### config.mk
export PLATFORM = asap7
export DESIGN_NAME = z16_fetch_unit
export DESIGN_NICKNAME = d
export VERILOG_FILES = /design/src/rtl/z16_pkg.sv /design/src/rtl/z16_fetch_fifo.sv /design/src/rtl/z16_fetch_unit.sv
export SDC_FILE = /design/constraint.sdc
export NUM_CORES = 1
export LEC_CHECK = 0
export BUFFER_PORTS_ARGS = -buffer_cell BUFx4_ASAP7_75t_R
export CAP_MARGIN = 40
export CORE_ASPECT_RATIO = 1.1
export CORE_MARGIN = 1
export CORE_UTILIZATION = 50
export CORNER = BC
export DETAILED_ROUTE_END_ITERATION = 16
export GPL_ROUTABILITY_DRIVEN = 0
export PLACE_DENSITY = 0.68
export SLEW_MARGIN = 20
export SYNTH_ARGS = -nofsm -noshare
export SYNTH_HDL_FRONTEND = slang
export SYNTH_HIERARCHICAL = 1
export SYNTH_MINIMUM_KEEP_SIZE = 0
export SYNTH_SLANG_ARGS = --single-unit
### constraint.sdc
# times in ps, capacitances in fF
create_clock -name i_clk -period 300 [get_ports i_clk]
set_clock_uncertainty 15 [all_clocks]
set_input_delay 15 -clock i_clk [delete_from_list [all_inputs] [get_ports i_clk]]
set_output_delay 15 -clock i_clk [all_outputs]
set_load 5 [all_outputs]
### src/rtl/z16_pkg.sv
`default_nettype none
// ============================================================================
//  Module      : z16_pkg
//  Description : Shared constants, fetch entry type and FSM states for the
//                z16 instruction fetch unit.
//  Revision    : 1.0 - initial release
// ============================================================================
package z16_pkg;

    function automatic int instr_bytes(input int instr_w);
        return instr_w / 8;
    endfunction

    localparam int Z16_ADDR_W  = 16;
    localparam int Z16_INSTR_W = 16;
    localparam int INSTR_BYTES = instr_bytes(Z16_INSTR_W);

    typedef struct packed {
        logic [Z16_ADDR_W-1:0]  pc;
        logic [Z16_INSTR_W-1:0] instr;
    } fetch_entry_t;

    typedef enum logic [0:0] {
        ST_RUN   = 1'b0,
        ST_FAULT = 1'b1
    } fetch_state_t;

endpackage
`default_nettype wire

### src/rtl/z16_fetch_fifo.sv
`default_nettype none
// ============================================================================
//  Module      : z16_fetch_fifo
//  Description : Synchronous prefetch FIFO with push, pop, flush and count.
//  Revision    : 1.0 - initial release
// ============================================================================
module z16_fetch_fifo #(
    parameter int  DATA_W  = 32,
    parameter int  DEPTH   = 4,
    localparam int C_CNT_W = $clog2(DEPTH) + 1
) (
    input  logic               i_clk,
    input  logic               i_rst_n,
    input  logic               i_push,
    input  logic               i_pop,
    input  logic               i_flush,
    input  logic [DATA_W-1:0]  i_data,
    output logic [DATA_W-1:0]  o_data,
    output logic [C_CNT_W-1:0] o_count
);

    localparam int c_PTR_W = $clog2(DEPTH);

    logic [DATA_W-1:0]  r_mem [DEPTH];
    logic [c_PTR_W-1:0] r_wr_ptr;
    logic [c_PTR_W-1:0] r_rd_ptr;
    logic [C_CNT_W-1:0] r_count;
    logic               w_do_push;
    logic               w_do_pop;

    // A push into a full FIFO is legal only when the head leaves in the same cycle.
    assign w_do_pop  = i_pop && (r_count != '0);
    assign w_do_push = i_push && ((r_count != C_CNT_W'(DEPTH)) || w_do_pop);

    always_ff @(posedge i_clk) begin
        if (!i_rst_n || i_flush) begin
            r_wr_ptr <= '0;
            r_rd_ptr <= '0;
            r_count  <= '0;
        end else begin
            if (w_do_push) begin
                r_wr_ptr <= r_wr_ptr + c_PTR_W'(1);
            end
            if (w_do_pop) begin
                r_rd_ptr <= r_rd_ptr + c_PTR_W'(1);
            end
            case ({w_do_push, w_do_pop})
                2'b10:   r_count <= r_count + C_CNT_W'(1);
                2'b01:   r_count <= r_count - C_CNT_W'(1);
                default: r_count <= r_count;
            endcase
        end
    end

    always_ff @(posedge i_clk) begin
        if (w_do_push) begin
            r_mem[r_wr_ptr] <= i_data;
        end
    end

    assign o_data  = r_mem[r_rd_ptr];
    assign o_count = r_count;

endmodule
`default_nettype wire

### src/rtl/z16_fetch_unit.sv
`default_nettype none
// ============================================================================
//  Module      : z16_fetch_unit
//  Description : Instruction fetch with prefetch FIFO and redirect support.
//                Define Z16_FETCH_ALIGN_CHECK_EN to trap misaligned redirects.
//  Revision    : 1.0 - initial release
// ============================================================================
module z16_fetch_unit
    import z16_pkg::*;
#(
    parameter int                ADDR_W     = 16,
    parameter int                INSTR_W    = 16,
    parameter int                FIFO_DEPTH = 4,
    parameter logic [ADDR_W-1:0] RESET_PC   = '0
) (
    input  logic               i_clk,
    input  logic               i_rst_n,
    output logic               o_imem_req,
    output logic [ADDR_W-1:0]  o_imem_addr,
    input  logic [INSTR_W-1:0] i_imem_instr,
    output logic               o_instr_valid,
    input  logic               i_instr_ready,
    output logic [INSTR_W-1:0] o_instr,
    output logic [ADDR_W-1:0]  o_instr_pc,
    input  logic               i_redirect,
    input  logic [ADDR_W-1:0]  i_redirect_pc,
    output logic               o_fault
);

    localparam int                c_BYTES      = instr_bytes(INSTR_W);
    localparam int                c_ENTRY_W    = ADDR_W + INSTR_W;
    localparam int                c_CNT_W      = $clog2(FIFO_DEPTH) + 1;
    localparam logic [ADDR_W-1:0] c_ALIGN_MASK = ADDR_W'(c_BYTES - 1);

    fetch_state_t        r_state;
    fetch_state_t        w_state_next;
    logic [ADDR_W-1:0]   r_fetch_pc;
    logic [c_CNT_W-1:0]  w_count;
    logic [c_ENTRY_W-1:0] w_head;
    logic                w_run;
    logic                w_pop;
    logic                w_flush;

    // Outputs are gated by reset combinationally so nothing leaks while held in reset.
    assign w_run         = i_rst_n && (r_state == ST_RUN);
    assign o_instr_valid = w_run && (w_count != '0);
    assign w_pop         = o_instr_valid && i_instr_ready;
    assign w_flush       = w_run && i_redirect;
    assign o_imem_req    = w_run && !i_redirect &&
                           ((w_count != c_CNT_W'(FIFO_DEPTH)) || w_pop);
    assign o_imem_addr   = r_fetch_pc;
    assign o_instr       = o_instr_valid ? w_head[INSTR_W-1:0] : '0;
    assign o_instr_pc    = o_instr_valid ? w_head[c_ENTRY_W-1:INSTR_W] : '0;

    z16_fetch_fifo #(
        .DATA_W (c_ENTRY_W),
        .DEPTH  (FIFO_DEPTH)
    ) u_fifo (
        .i_clk   (i_clk),
        .i_rst_n (i_rst_n),
        .i_push  (o_imem_req),
        .i_pop   (w_pop && !i_redirect),
        .i_flush (w_flush),
        .i_data  ({r_fetch_pc, i_imem_instr}),
        .o_data  (w_head),
        .o_count (w_count)
    );

    always_ff @(posedge i_clk) begin
        if (!i_rst_n) begin
            r_fetch_pc <= RESET_PC;
        end else if (w_flush) begin
            r_fetch_pc <= i_redirect_pc & ~c_ALIGN_MASK;
        end else if (o_imem_req) begin
            r_fetch_pc <= r_fetch_pc + ADDR_W'(c_BYTES);
        end
    end

    always_ff @(posedge i_clk) begin
        if (!i_rst_n) begin
            r_state <= ST_RUN;
        end else begin
            r_state <= w_state_next;
        end
    end

    always_comb begin
        w_state_next = r_state;
        o_fault      = 1'b0;
`ifdef Z16_FETCH_ALIGN_CHECK_EN
        if ((r_state == ST_RUN) && w_flush && ((i_redirect_pc & c_ALIGN_MASK) != '0)) begin
            w_state_next = ST_FAULT;
        end
        o_fault = (r_state == ST_FAULT);
`endif
    end

endmodule
`default_nettype wire

# Word level (Yosys, flattened, before mapping)
# Memories as Yosys holds them, arrays and structs flattened. A register that Yosys moved wholly into a read port is not among the register bits.
# Cells that the tools add are included.
# classes
reduce_logical,17
n_mux,9
n_eq_ne,3
n_addsub,5
n_bitwise,1
# op_table
op,count
16-bit two-way mux,4
16-bit by 2-bit adder with 16-bit output (second input constant),1
1-bit logical AND,8
3-bit case mux with 2 select lines,1
2-bit by 1-bit adder with 2-bit output (second input constant),2
2-bit two-way mux,2
2-bit nonzero test,2
3-bit by 1-bit adder with 3-bit output (second input constant),1
1-bit logical OR,3
3-bit inequality test (second input constant),1
3-bit nonzero test,1
3-bit by 1-bit subtractor with 3-bit output (second input constant),1
2-bit by 1-bit == test with 1-bit output (second input constant),1
2-bit == test (second input constant),1
1-bit zero test,2
1-bit two-way mux,2
2-bit OR reduction,1
1-bit inverter,1
# word_totals
inputBits,36
mem_bits_rw,128
word_cells,41
out_inout_bits,51
memories,1
reg_bits,23
# mem_list
name,words,word_bits,rd,rd_clocked_by_memory_dff,wr,line_no,source
u_fifo.r_mem,4,32,1,1,1,z16_fetch_fifo.sv:24,logic [DATA_W-1:0] r_mem [DEPTH];

# Depth between registers and ports, before layout
# Gate-level depths: netlist (run 1).
# logic_depth
ltp_word,9
mapped_depth,11
ltp_nobuf,8

# Hierarchy
# Netlist (run 1), hierarchy kept.
# modules_own_cells
mod,seq_area_each_um2,n_inst,cells_each,area_per_inst_um2
z16_fetch_fifo,39.949,1,755,93.851
z16_fetch_unit,4.374,1,157,17.219

# Least setup slack after synthesis (run 1)
# Ideal clock, no wire load.
# synth_path
kind,register to register
from,"register u_fifo.r_count[2], in the netlist u_fifo/o_count[2]"
to,memory u_fifo.r_mem[2][10]
setup_ps,15.0
path_stages_with_launch,11
slack_ps,9.5
n_path_buf,2
synth_period_minus_slack_ps,290.5
arrival_time_ps,260.4
t_required_ps,270.0
path_cell_list,DFFHQNx1 INVx1 OR3x1 AND2x2 AND3x1 OR2x6 OA211x2 BUFx6f NAND2x2 BUFx6f AO21x2
# synth_via
elab_chain_len,9
word_cells_on_any_way,12
classes_between,eq/ne: 1; mux: 2; reduce/logical: 9
# synth_lines
item,line_no,source
start: declaration,z16_fetch_fifo.sv:27,logic [C_CNT_W-1:0] r_count;
start signal: assignment,z16_fetch_fifo.sv:48,2'b10: r_count <= r_count + C_CNT_W'(1);
start signal: assignment,z16_fetch_fifo.sv:49,2'b01: r_count <= r_count - C_CNT_W'(1);
start signal: assignment,z16_fetch_fifo.sv:50,default: r_count <= r_count;
3-bit nonzero test (*),z16_fetch_unit.sv:46,assign o_instr_valid = w_run && (w_count != '0);
1-bit logical AND (*),z16_fetch_unit.sv:46,
via o_instr_valid,z16_fetch_unit.sv:21,"output logic o_instr_valid,"
1-bit logical AND (*),z16_fetch_unit.sv:47,assign w_pop = o_instr_valid && i_instr_ready;
1-bit logical AND,z16_fetch_unit.sv:62,".i_pop (w_pop && !i_redirect),"
1-bit logical AND,z16_fetch_fifo.sv:32,assign w_do_pop = i_pop && (r_count != '0);
1-bit logical OR,z16_fetch_fifo.sv:33,assign w_do_push = i_push && ((r_count != C_CNT_W'(DEPTH)) || w_do_pop);
1-bit logical AND (*),z16_fetch_fifo.sv:33,
1-bit two-way mux (*),z16_fetch_fifo.sv:56,if (w_do_push) begin
1-bit two-way mux (not written as such) (*),z16_fetch_fifo.sv:57,r_mem[r_wr_ptr] <= i_data;
end: declaration,z16_fetch_fifo.sv:24,
# Mark *: on every way through the listed nets, which the timed path passes. The rest lies on a longest branch.

# Worst setup path after layout (run 1)
# layout_path
from,"register u_fifo.r_count[1], in the netlist u_fifo/o_count[1]"
to,memory u_fifo.r_mem[0][11]
# layout_via
elab_chain_len,9
word_cells_on_any_way,12
classes_between,eq/ne: 1; mux: 2; reduce/logical: 9
# layout_lines
item,line_no
3-bit nonzero test,"z16_fetch_fifo.sv:32, z16_fetch_unit.sv:46"
1-bit logical AND,z16_fetch_unit.sv:46
1-bit logical AND,z16_fetch_unit.sv:47
1-bit logical AND,z16_fetch_unit.sv:62
1-bit logical AND,z16_fetch_fifo.sv:32
1-bit logical OR,z16_fetch_fifo.sv:33
1-bit logical AND (*),z16_fetch_fifo.sv:33
1-bit two-way mux (*),z16_fetch_fifo.sv:56
1-bit two-way mux (not written as such) (*),z16_fetch_fifo.sv:57
# Every way passes the cells marked *; elsewhere a longest branch is shown, timed or not.

==> qor.json, run 1 <==
{
  "dp.final_hpwl_mm": 1.35,
  "critical_path_buf_inv_count": 3,
  "powerDensity_mw_per_mm2": 16400,
  "tritoncts": "built",
  "synth_commonest_cells": "DFFHQNx1 (152), INVx1 (125), AND3x1 (103)",
  "postRouteWirelength_mm": 2.30,
  "worst_slew_pin_slew_ps": 107,
  "ctsHtreeMaxLevel": 4,
  "worst_slew_margin_rel_pct": 66.6,
  "timing.critical_path.from_type": "flop",
  "timing.final.setup_violations": 0,
  "die_w_um": 16.2,
  "critical_path_required_ps": 338,
  "antenna_cells_inserted": 0,
  "post_synth_num_cell_types": 32,
  "timing.hold.worst.class": "in -> reg",
  "gr_overflow_total": 0,
  "synthFlopType": "DFFHQNx1",
  "ios": 87,
  "rsz_0062_raised_after_global_routing": "no",
  "clock-sinks": 152,
  "cell_at_the_root_of_the_clock_tree": "BUFx4",
  "synthCells": 912,
  "drive_gt1_share_pct": 42.5,
  "synthDominantCellAreaShare_pct": 39.9,
  "detailedPlace.worstSlack_ps": 18.4,
  "min_period_over_period_pct": 96.8,
  "max_clock_freq_mhz": 3440,
  "drt_iter0_markers": 167,
  "vdd.ir_drop.worst_mv": 4.89,
  "first_pass_iters": 4,
  "routed_length_per_instance_um": 1.86,
  "worst_slack_ps": 9.47,
  "start_util_pct": 51.0,
  "fp-row-count": 57,
  "status": "finished, final reports clean",
  "yosysMostFrequentCell": "DFFHQNx1",
  "slew_violations": 0,
  "yosys_warnings": 33,
  "global_route.usage.total_pct": 9.94,
  "power_leakage_uw": 0.0886,
  "coreArea_um2": 218,
  "largest_net_degree_at_the_start_of_global_routing": 39,
  "worst_path_max_delay_cell": "DFFHQNx1",
  "first_global_vias": 7756,
  "ys_async_sr_fraction_pct": 0,
  "worst_hold_slack_ps": 2.15,
  "yosys.area.top_type": "DFFHQNx1",
  "worstPathArrival_ps": 328,
  "post-route-drc-count": 0,
  "worst_path_cell_trace": "INVx1 > OR3x1 > AND2x2 > AND3x1 > OR2x6 > OA211x2 > BUFx6f > NOR2x1 > AO21x1 > BUFx2",
  "clk_latency_ps": 62,
  "ant_nets": 0,
  "cts_buffers": 17,
  "final_hold_viol_count": 0,
  "setup.worst_path.class": "reg -> reg",
  "finalSetupTns_ps": 0,
  "final_period_minus_worst_setup_slack_ps": 291,
  "fraction_of_the_yosys_area_taken_by_sequential_cells_pct": 39.9,
  "grt_first_pass_wirelength_mm": 3.68,
  "cell_area_after_technology_mapping_um2": 111,
  "clkTransAtPathRegs_ps": 12,
  "vias": 8287,
  "signed_area_change_from_the_synthesized_netlist_to_the_final_layout_pct": 21.2,
  "synth_seq_cells": 152,
  "io_buffers": 83,
  "timing.critical_path.max_delay_family": "simple AND/OR/NAND/NOR gates",
  "worstPathMaxFanout": 20,
  "viasPerCell": 6.68,
  "die_y_um": 17.6,
  "cap_viol_max_count": 0,
  "die_area_um2": 286,
  "synth_area_per_cell_um2": 0.122,
  "max-clock-path-buffers": 2,
  "worstSetupEndpointType": "flop",
  "synth.top_cells.by_area": "DFFHQNx1 (40%), AND3x1 (8.1%), AO21x2 (8.1%)",
  "design.final.nets": 1151,
  "ctsResizeCount": 0,
  "critical-path-max-stage-delay_ps": 49
}
## flip-flops by register name, summed over array words and instances (netlist names), named ones only
signal	count
o_imem_addr	15
u_fifo/r_rd_ptr	2
u_fifo/r_mem	128
u_fifo/o_count	3
u_fifo/r_wr_ptr	2
## cell type report
type,count,area (um2)
Fill cell,1221,83.1
Tie cell,6,0.262
Tap cell,114,3.32
Multi-Input combinational cell,564,54.4
Clock buffer,26,5.13
Sequential cell,152,44.4
Clock inverter,4,0.292
Timing Repair Buffer,248,21.3
Inverter,126,5.53
## layer usage
metal	global-route usage [%]	up-vias	routed length (um)
M3	20.9	398	1140
M4	2.76	58	190
M2	22.4	4412	926
M6	0	0	0
M7	0	-	0
M1	-	3419	-
M5	2.11	0	46
## cells by family after synthesis
logic type / synth area share, %
other: 0.0394
buffers and inverters: 11.1
flip-flops: 39.9
AND/OR/NAND/NOR: 23.8
AO/OA/AOI/OAI: 23.8
XOR/XNOR: 1.34
## tightest hold or removal path: stages
cell,delay [ps]
BUFx2,11
BUFx2,12
BUFx4,17
BUFx2,16
AO21x2,17
## placed cells by master, fill, tap and decap left out, types with 8 or more instances in the layout
| cell type | n |
|---|---|
| DFFHQNx1 | 151 |
| BUFx2 | 141 |
| INVx1 | 125 |
| AND3x1 | 103 |
| AO21x2 | 88 |
| BUFx4 | 84 |
| AO21x1 | 79 |
| NOR2x1 | 72 |
| NAND2x1 | 70 |
| OA21x2 | 42 |
| OA211x2 | 41 |
| BUFx3 | 17 |
| BUFx10 | 16 |
| AND2x2 | 11 |
| OR3x1 | 9 |
| BUFx6f | 8 |
## timing repair
item | 4_1_cts | 5_1_grt
hold buffers | 140 | 0
setup endpoints to repair | 0 | 22
endpoints found under the hold margin | 79 | 0
setup buffers | 0 | 1
## metrics by stage
| step | power, uW | cell area [um2] | instances | util (%) |
|---|---|---|---|---|
| after floorplan | 1360 | 111 | 917 | - |
| after global placement | 1410 | 119 | 1069 | 54.6 |
| after detailed placement | 1410 | 119 | 1069 | 54.6 |
| after CTS | 2210 | 134 | 1239 | 61.8 |
| after global routing | 2260 | 135 | 1240 | 61.8 |
| final | 2210 | 135 | 1240 | 61.8 |
## where the power goes
part           switching, uW  total (uW)  internal (uW)  leakage [uW]
combinational            170         446            276        0.0601
sequential              66.1         987            921        0.0235
clock                    301         776            475       0.00502
## path summary, 6_finish.rpt
| kind | from | end | slack, ps | cells after the start |
|---|---|---|---|---|
| setup / recovery | u_fifo/o_count[1]$_SDFFE_PP0P_ | u_fifo/r_mem[0][11]$_DFFE_PP_ | 9 | 10 |
| setup reg to reg | u_fifo/o_count[1]$_SDFFE_PP0P_ | u_fifo/r_mem[0][11]$_DFFE_PP_ | 9 | 10 |
| hold reg to reg | u_fifo/r_mem[2][0]$_DFFE_PP_ | u_fifo/r_mem[2][0]$_DFFE_PP_ | 31 | 2 |
| hold / removal | i_imem_instr[3] | u_fifo/r_mem[0][3]$_DFFE_PP_ | 2 | 5 |
No activity file was read; power rests on OpenSTA's default activity.
==> inputs of run 2 (changes only) <==
--- a/constraint.sdc
+++ b/constraint.sdc
@@ -3,4 +3,4 @@
 set_clock_uncertainty 15 [all_clocks]
 set_input_delay 15 -clock i_clk [delete_from_list [all_inputs] [get_ports i_clk]]
 set_output_delay 15 -clock i_clk [all_outputs]
-set_load 5 [all_outputs]
+set_load 0.5 [all_outputs]
==> run 2 against run 1 <==
Global-route usage shrank 0.13 points. Via count shrank 0.14%. Total power grew 2.1%. Count of clock-buffer cells in the layout grew 5. Die area is the same.
==> qor.json, run 2 (synthesized netlist as in run 1, its figures left out) <==
{
  "final_hold_viol_count": 0,
  "post-route-util_pct": 62.0,
  "routed_length_per_instance_um": 1.85,
  "critical_path_buf_inv_count": 3,
  "grt_first_pass_wirelength_mm": 3.62,
  "layout.cells.most_common": "DFFHQNx1",
  "ant_nets": 0,
  "gr_overflow_total": 0,
  "power_leakage_uw": 0.0890,
  "drive_gt1_share_pct": 42.5,
  "post-route-drc-count": 0,
  "first_global_vias": 7704,
  "global_route.usage.total_pct": 9.81,
  "finalSetupTns_ps": 0,
  "timing.critical_path.from_type": "flop",
  "rsz_0062_raised_after_global_routing": "no",
  "critical-path-max-stage-delay_ps": 49,
  "cts_buffers": 17,
  "worstSetupEndpointType": "flop",
  "max-clock-path-buffers": 2,
  "setup.worst_path.class": "reg -> reg",
  "worstPathArrival_ps": 327,
  "timing.hold.worst.class": "in -> reg",
  "largest_net_degree_at_the_start_of_global_routing": 39,
  "antenna_cells_inserted": 0,
  "whs_path_depth": 5,
  "fp-row-count": 57,
  "die_area_um2": 286,
  "fill_cells": 1158,
  "postRouteWirelength_mm": 2.30,
  "worstPathMaxFanout": 20,
  "clkTransAtPathRegs_ps": 12,
  "min_period_over_period_pct": 96.3,
  "slew_violations": 0,
  "signed_area_change_from_the_synthesized_netlist_to_the_final_layout_pct": 21.6,
  "ios": 87,
  "clk_latency_ps": 62,
  "worst_slack_ps": 11.0,
  "viasPerCell": 6.67,
  "powerDensity_mw_per_mm2": 16700,
  "number_of_logic_stages_on_the_critical_path_including_buffering": 10,
  "largest_register": "u_fifo/r_mem",
  "timing.rr.start": "u_fifo/o_count[1]$_SDFFE_PP0P_",
  "cell_at_the_root_of_the_clock_tree": "BUFx4",
  "max_clock_freq_mhz": 3460,
  "die_w_um": 16.2,
  "final_period_minus_worst_setup_slack_ps": 289,
  "worst_path_max_delay_cell": "DFFHQNx1",
  "worst_slew_pin_slew_ps": 107,
  "worst_path_cell_trace": "INVx1 > OR3x1 > AND2x2 > AND3x1 > OR2x6 > OA211x2 > BUFx6f > NOR2x1 > AO21x1 > BUFx2",
  "clock-sinks": 152,
  "die_y_um": 17.6,
  "ctsHtreeMaxLevel": 4,
  "final_cell_mix": "DFFHQNx1 (151), BUFx2 (139), INVx1 (125)",
  "coreArea_um2": 218,
  "hold_start": "i_redirect_pc[12]",
  "detailedPlace.worstSlack_ps": 18.8,
  "dp.final_hpwl_mm": 1.36,
  "first_pass_iters": 4,
  "r2r_cells": 10,
  "timing.final.setup_violations": 0,
  "vias": 8275,
  "cap_viol_max_count": 0,
  "status": "finished, final reports clean",
  "crit_path_start": "u_fifo/o_count[1]$_SDFFE_PP0P_",
  "drt_iter0_markers": 198,
  "start_util_pct": 51.0,
  "vdd.ir_drop.worst_mv": 5.71,
  "worst_slew_margin_rel_pct": 66.6,
  "design.final.nets": 1149,
  "max_reg_flops": 128,
  "ctsResizeCount": 0,
  "critical_path_required_ps": 338,
  "io_buffers": 83,
  "timing.critical_path.max_delay_family": "simple AND/OR/NAND/NOR gates",
  "tritoncts": "built"
}
## run 2: cell count changes in the layout (fill, tap and decap cells not counted)
| cell | before | now |
|---|---|---|
| BUFx12 | 1 | 3 |
| BUFx2 | 141 | 139 |
| BUFx3 | 17 | 18 |
| BUFx4f | 5 | 8 |
| BUFx6f | 8 | 7 |
| INVx3 | 4 | 1 |
## run 2: worst min-delay path, delay by kind of cell
| kind | cells | cell delay, ps |
|---|---|---|
| AOI/OAI and AO/OA | 1 | 16 |
| and+or+nand+nor | 1 | 12 |
| buffers and inverters | 3 | 38 |
## run 2: repair_timing
item / CTS / global route
setup buffers: 0 / 1
hold endpoints to repair: 87 / 1
endpoints found under the setup margin: 0 / 11
hold buffers: 137 / 1
## run 2: area by class of cell
cell class / instances / area, um2 / share of cell area (%)
multi-input cells: 564 / 54.4 / 40.3
flip-flops and latches: 152 / 44.4 / 32.9
repair buffers: 246 / 21.1 / 15.6
clock buffers: 31 / 5.95 / 4.41
inverters: 126 / 5.53 / 4.09
well taps: 114 / 3.32 / 2.46
tie cells: 6 / 0.262 / 0.194
clock inverters: 1 / 0.0729 / 0.0540
## run 2: through the flow
step                power (uW)  hold slack (ps)  instances  cell area [um2]
global placement          1400             20.2       1069              119
finish                    2260             3.09       1240              135
floorplan                 1350             2.63        917              111
global route              2310            0.421       1240              135
CTS                       2260           0.0740       1238              135
detailed placement        1400             20.5       1069              119
## run 2: metal layers
metal  GRT usage, %  wire length (um)  vias to the layer above
M1                -                 -                     3417
M2             21.7               903                     4405
M3             20.9              1160                      392
M4             2.71               184                       61
M5             2.24                47                        0
M6                0                 0                        0
M7                0                 0                        -
## run 2: path summary, 6_finish.rpt
kind	to	slack [ps]
worst min register to register	u_fifo/r_mem[2][31]$_DFFE_PP_	30
worst max-delay path	u_fifo/r_mem[0][10]$_DFFE_PP_	11
worst max register to register	u_fifo/r_mem[0][10]$_DFFE_PP_	11
worst min-delay path	o_imem_addr[12]$_SDFFE_PN0P_	3
## run 2: power breakdown
group	internal, uW	switching (uW)	leakage, uW
clock network	539	297	0.00559
logic	274	158	0.0599
registers	921	66.4	0.0235
==> inputs of run 3 (changes only) <==
--- a/config.mk
+++ b/config.mk
@@ -5,15 +5,15 @@
 export SDC_FILE = /design/constraint.sdc
 export NUM_CORES = 1
 export LEC_CHECK = 0
-export BUFFER_PORTS_ARGS = -buffer_cell BUFx4_ASAP7_75t_R
 export CAP_MARGIN = 40
 export CORE_ASPECT_RATIO = 1.1
 export CORE_MARGIN = 1
 export CORE_UTILIZATION = 50
 export CORNER = BC
 export DETAILED_ROUTE_END_ITERATION = 16
+export DONT_BUFFER_PORTS = 1
 export GPL_ROUTABILITY_DRIVEN = 0
-export PLACE_DENSITY = 0.68
+export PLACE_DENSITY = 0.65
 export SLEW_MARGIN = 20
 export SYNTH_ARGS = -nofsm -noshare
 export SYNTH_HDL_FRONTEND = slang
==> run 3 against run 2 <==
Sequential power is essentially flat. Worst hold slack lost 0.56 ps. Final area shrank 3.8%. Utilization shrank 2.3 points. Critical path type unchanged. Critical path depth shrank 2. Maximum frequency shrank 1.1%. Die area is the same. First-iteration DRC count shrank 26%.
==> qor.json, run 3 (synthesized netlist as in run 1, its figures left out) <==
{
  "whs_path_depth": 6,
  "max_reg_flops": 128,
  "timing.hold.worst.class": "in -> reg",
  "clk_latency_ps": 63,
  "drt_iter0_markers": 147,
  "largest_register": "u_fifo/r_mem",
  "status": "finished, final reports clean",
  "setup.worst_path.class": "reg -> reg",
  "timing.rr.start": "u_fifo/o_count[1]$_SDFFE_PP0P_",
  "die_y_um": 17.6,
  "die_w_um": 16.2,
  "final_period_minus_worst_setup_slack_ps": 292,
  "worstPathArrival_ps": 330,
  "timing.final.setup_violations": 0,
  "clkTransAtPathRegs_ps": 13,
  "global_route.usage.total_pct": 10.0,
  "vias": 8218,
  "die_area_um2": 286,
  "finalSetupTns_ps": 0,
  "signed_area_change_from_the_synthesized_netlist_to_the_final_layout_pct": 17.0,
  "worstSetupEndpointType": "flop",
  "worst_hold_slack_ps": 2.53,
  "timing.hold.worst_endpoint": "u_fifo/r_mem[3][9]$_DFFE_PP_",
  "r2r_cells": 8,
  "powerDensity_mw_per_mm2": 18200,
  "post-route-drc-count": 0,
  "number_of_logic_stages_on_the_critical_path_including_buffering": 8,
  "critical_path_buf_inv_count": 1,
  "vdd.ir_drop.worst_mv": 7.05,
  "hold_start": "i_imem_instr[9]",
  "power_leakage_uw": 0.0846,
  "dp.final_hpwl_mm": 1.42,
  "cell_at_the_root_of_the_clock_tree": "BUFx4",
  "timing.critical_path.max_delay_family": "simple AND/OR/NAND/NOR gates",
  "largest_net_degree_at_the_start_of_global_routing": 73,
  "critical_path_required_ps": 338,
  "viasPerCell": 6.92,
  "max_clock_freq_mhz": 3420,
  "postRouteWirelength_mm": 2.35,
  "start_util_pct": 51.0,
  "first_pass_iters": 6,
  "critical-path-max-stage-delay_ps": 51,
  "first_global_vias": 7668,
  "worstPathMaxFanout": 32,
  "timing.critical_path.from_type": "flop",
  "io_buffers": 0,
  "max-clock-path-buffers": 2,
  "gr_overflow_total": 0,
  "worst_path_max_delay_cell": "DFFHQNx1",
  "crit-reg2reg-capture": "u_fifo/r_mem[1][9]$_DFFE_PP_",
  "rsz_0062_raised_after_global_routing": "no",
  "ctsHtreeMaxLevel": 4,
  "ios": 87,
  "slew_violations": 0,
  "design.final.nets": 1097,
  "cts_buffers": 17,
  "timing.reg2reg.setup_slack_ps": 8,
  "antenna_cells_inserted": 0,
  "min_period_over_period_pct": 97.4,
  "coreArea_um2": 218,
  "worst_path_cell_trace": "INVx2 > OR3x1 > AND2x2 > AND3x1 > OR2x6 > OA211x2 > NAND2x2 > AO21x2",
  "routed_length_per_instance_um": 1.98,
  "worst_slew_margin_rel_pct": 59.9,
  "tritoncts": "built",
  "grt_first_pass_wirelength_mm": 3.67,
  "drive_gt1_share_pct": 39.7,
  "clock-sinks": 152,
  "ant_nets": 0,
  "final_hold_viol_count": 0,
  "fp-row-count": 57,
  "cap_viol_max_count": 0,
  "worst_slew_pin_slew_ps": 128,
  "final_cell_mix": "BUFx2 (170), DFFHQNx1 (151), INVx1 (124)",
  "layout.cells.most_common": "BUFx2"
}
run 3: tightest hold or removal path, stage by stage:
cell	delay, ps
BUFx2	10
BUFx2	12
BUFx2	12
BUFx2	12
BUFx2	15
AO21x1	15
run 3: layout make-up:
| cell class | count | area, um2 |
|---|---|---|
| fillers | 1073 | 87.8 |
| clock inverters | 3 | 0.277 |
| tie cells | 6 | 0.262 |
| multi-input cells | 564 | 54.4 |
| inverters | 126 | 5.54 |
| well taps | 114 | 3.32 |
| flip-flops and latches | 152 | 44.4 |
| repair buffers | 194 | 15.0 |
| clock buffers | 28 | 6.72 |
run 3: worst max-delay path by stage:
stage	start	end	slack, ps
floorplan	u_fifo/o_count[2]$_SDFFE_PP0P_	u_fifo/r_mem[2][10]$_DFFE_PP_	19
global placement	u_fifo/o_count[1]$_SDFFE_PP0P_	u_fifo/r_mem[2][5]$_DFFE_PP_	8
detailed placement	u_fifo/o_count[1]$_SDFFE_PP0P_	u_fifo/r_mem[2][25]$_DFFE_PP_	5
CTS	u_fifo/o_count[1]$_SDFFE_PP0P_	u_fifo/r_mem[2][5]$_DFFE_PP_	10
global route	flop	o_instr_pc[2]	2
finish	u_fifo/o_count[1]$_SDFFE_PP0P_	u_fifo/r_mem[1][9]$_DFFE_PP_	8
run 3: timing repair:
item,in CTS,in global routing
setup buffers,0,6
setup endpoints to repair,0,27
hold buffers,168,0
gates resized for setup,0,1
hold endpoints to repair,88,0
run 3: per-layer routing:
| metal | vias to the layer above | track usage, % | routed length (um) |
|---|---|---|---|
| M1 | 3311 | - | - |
| M2 | 4380 | 20.6 | 847 |
| M3 | 444 | 22.0 | 1220 |
| M4 | 83 | 3.45 | 219 |
| M5 | 0 | 2.60 | 61 |
| M6 | 0 | 0 | 0 |
| M7 | - | 0 | 0 |
run 3: power breakdown:
part | internal (uW) | switching, uW
registers | 920 | 66.8
clock network | 648 | 313
logic | 257 | 156
total | 1830 | 535
run 3: per-stage QoR:
step	setup WS [ps]	power [uW]	instance area, um2	util [%]	instances
2_1_floorplan	19.3	1350	111	-	917
4_1_cts	9.64	2360	129	59.4	1181
3_5_place_dp	4.88	1360	110	50.6	982
3_3_place_gp	7.51	1360	110	50.6	982
5_1_grt	2.25	2410	130	59.7	1187
6_report	7.89	2360	130	59.7	1187
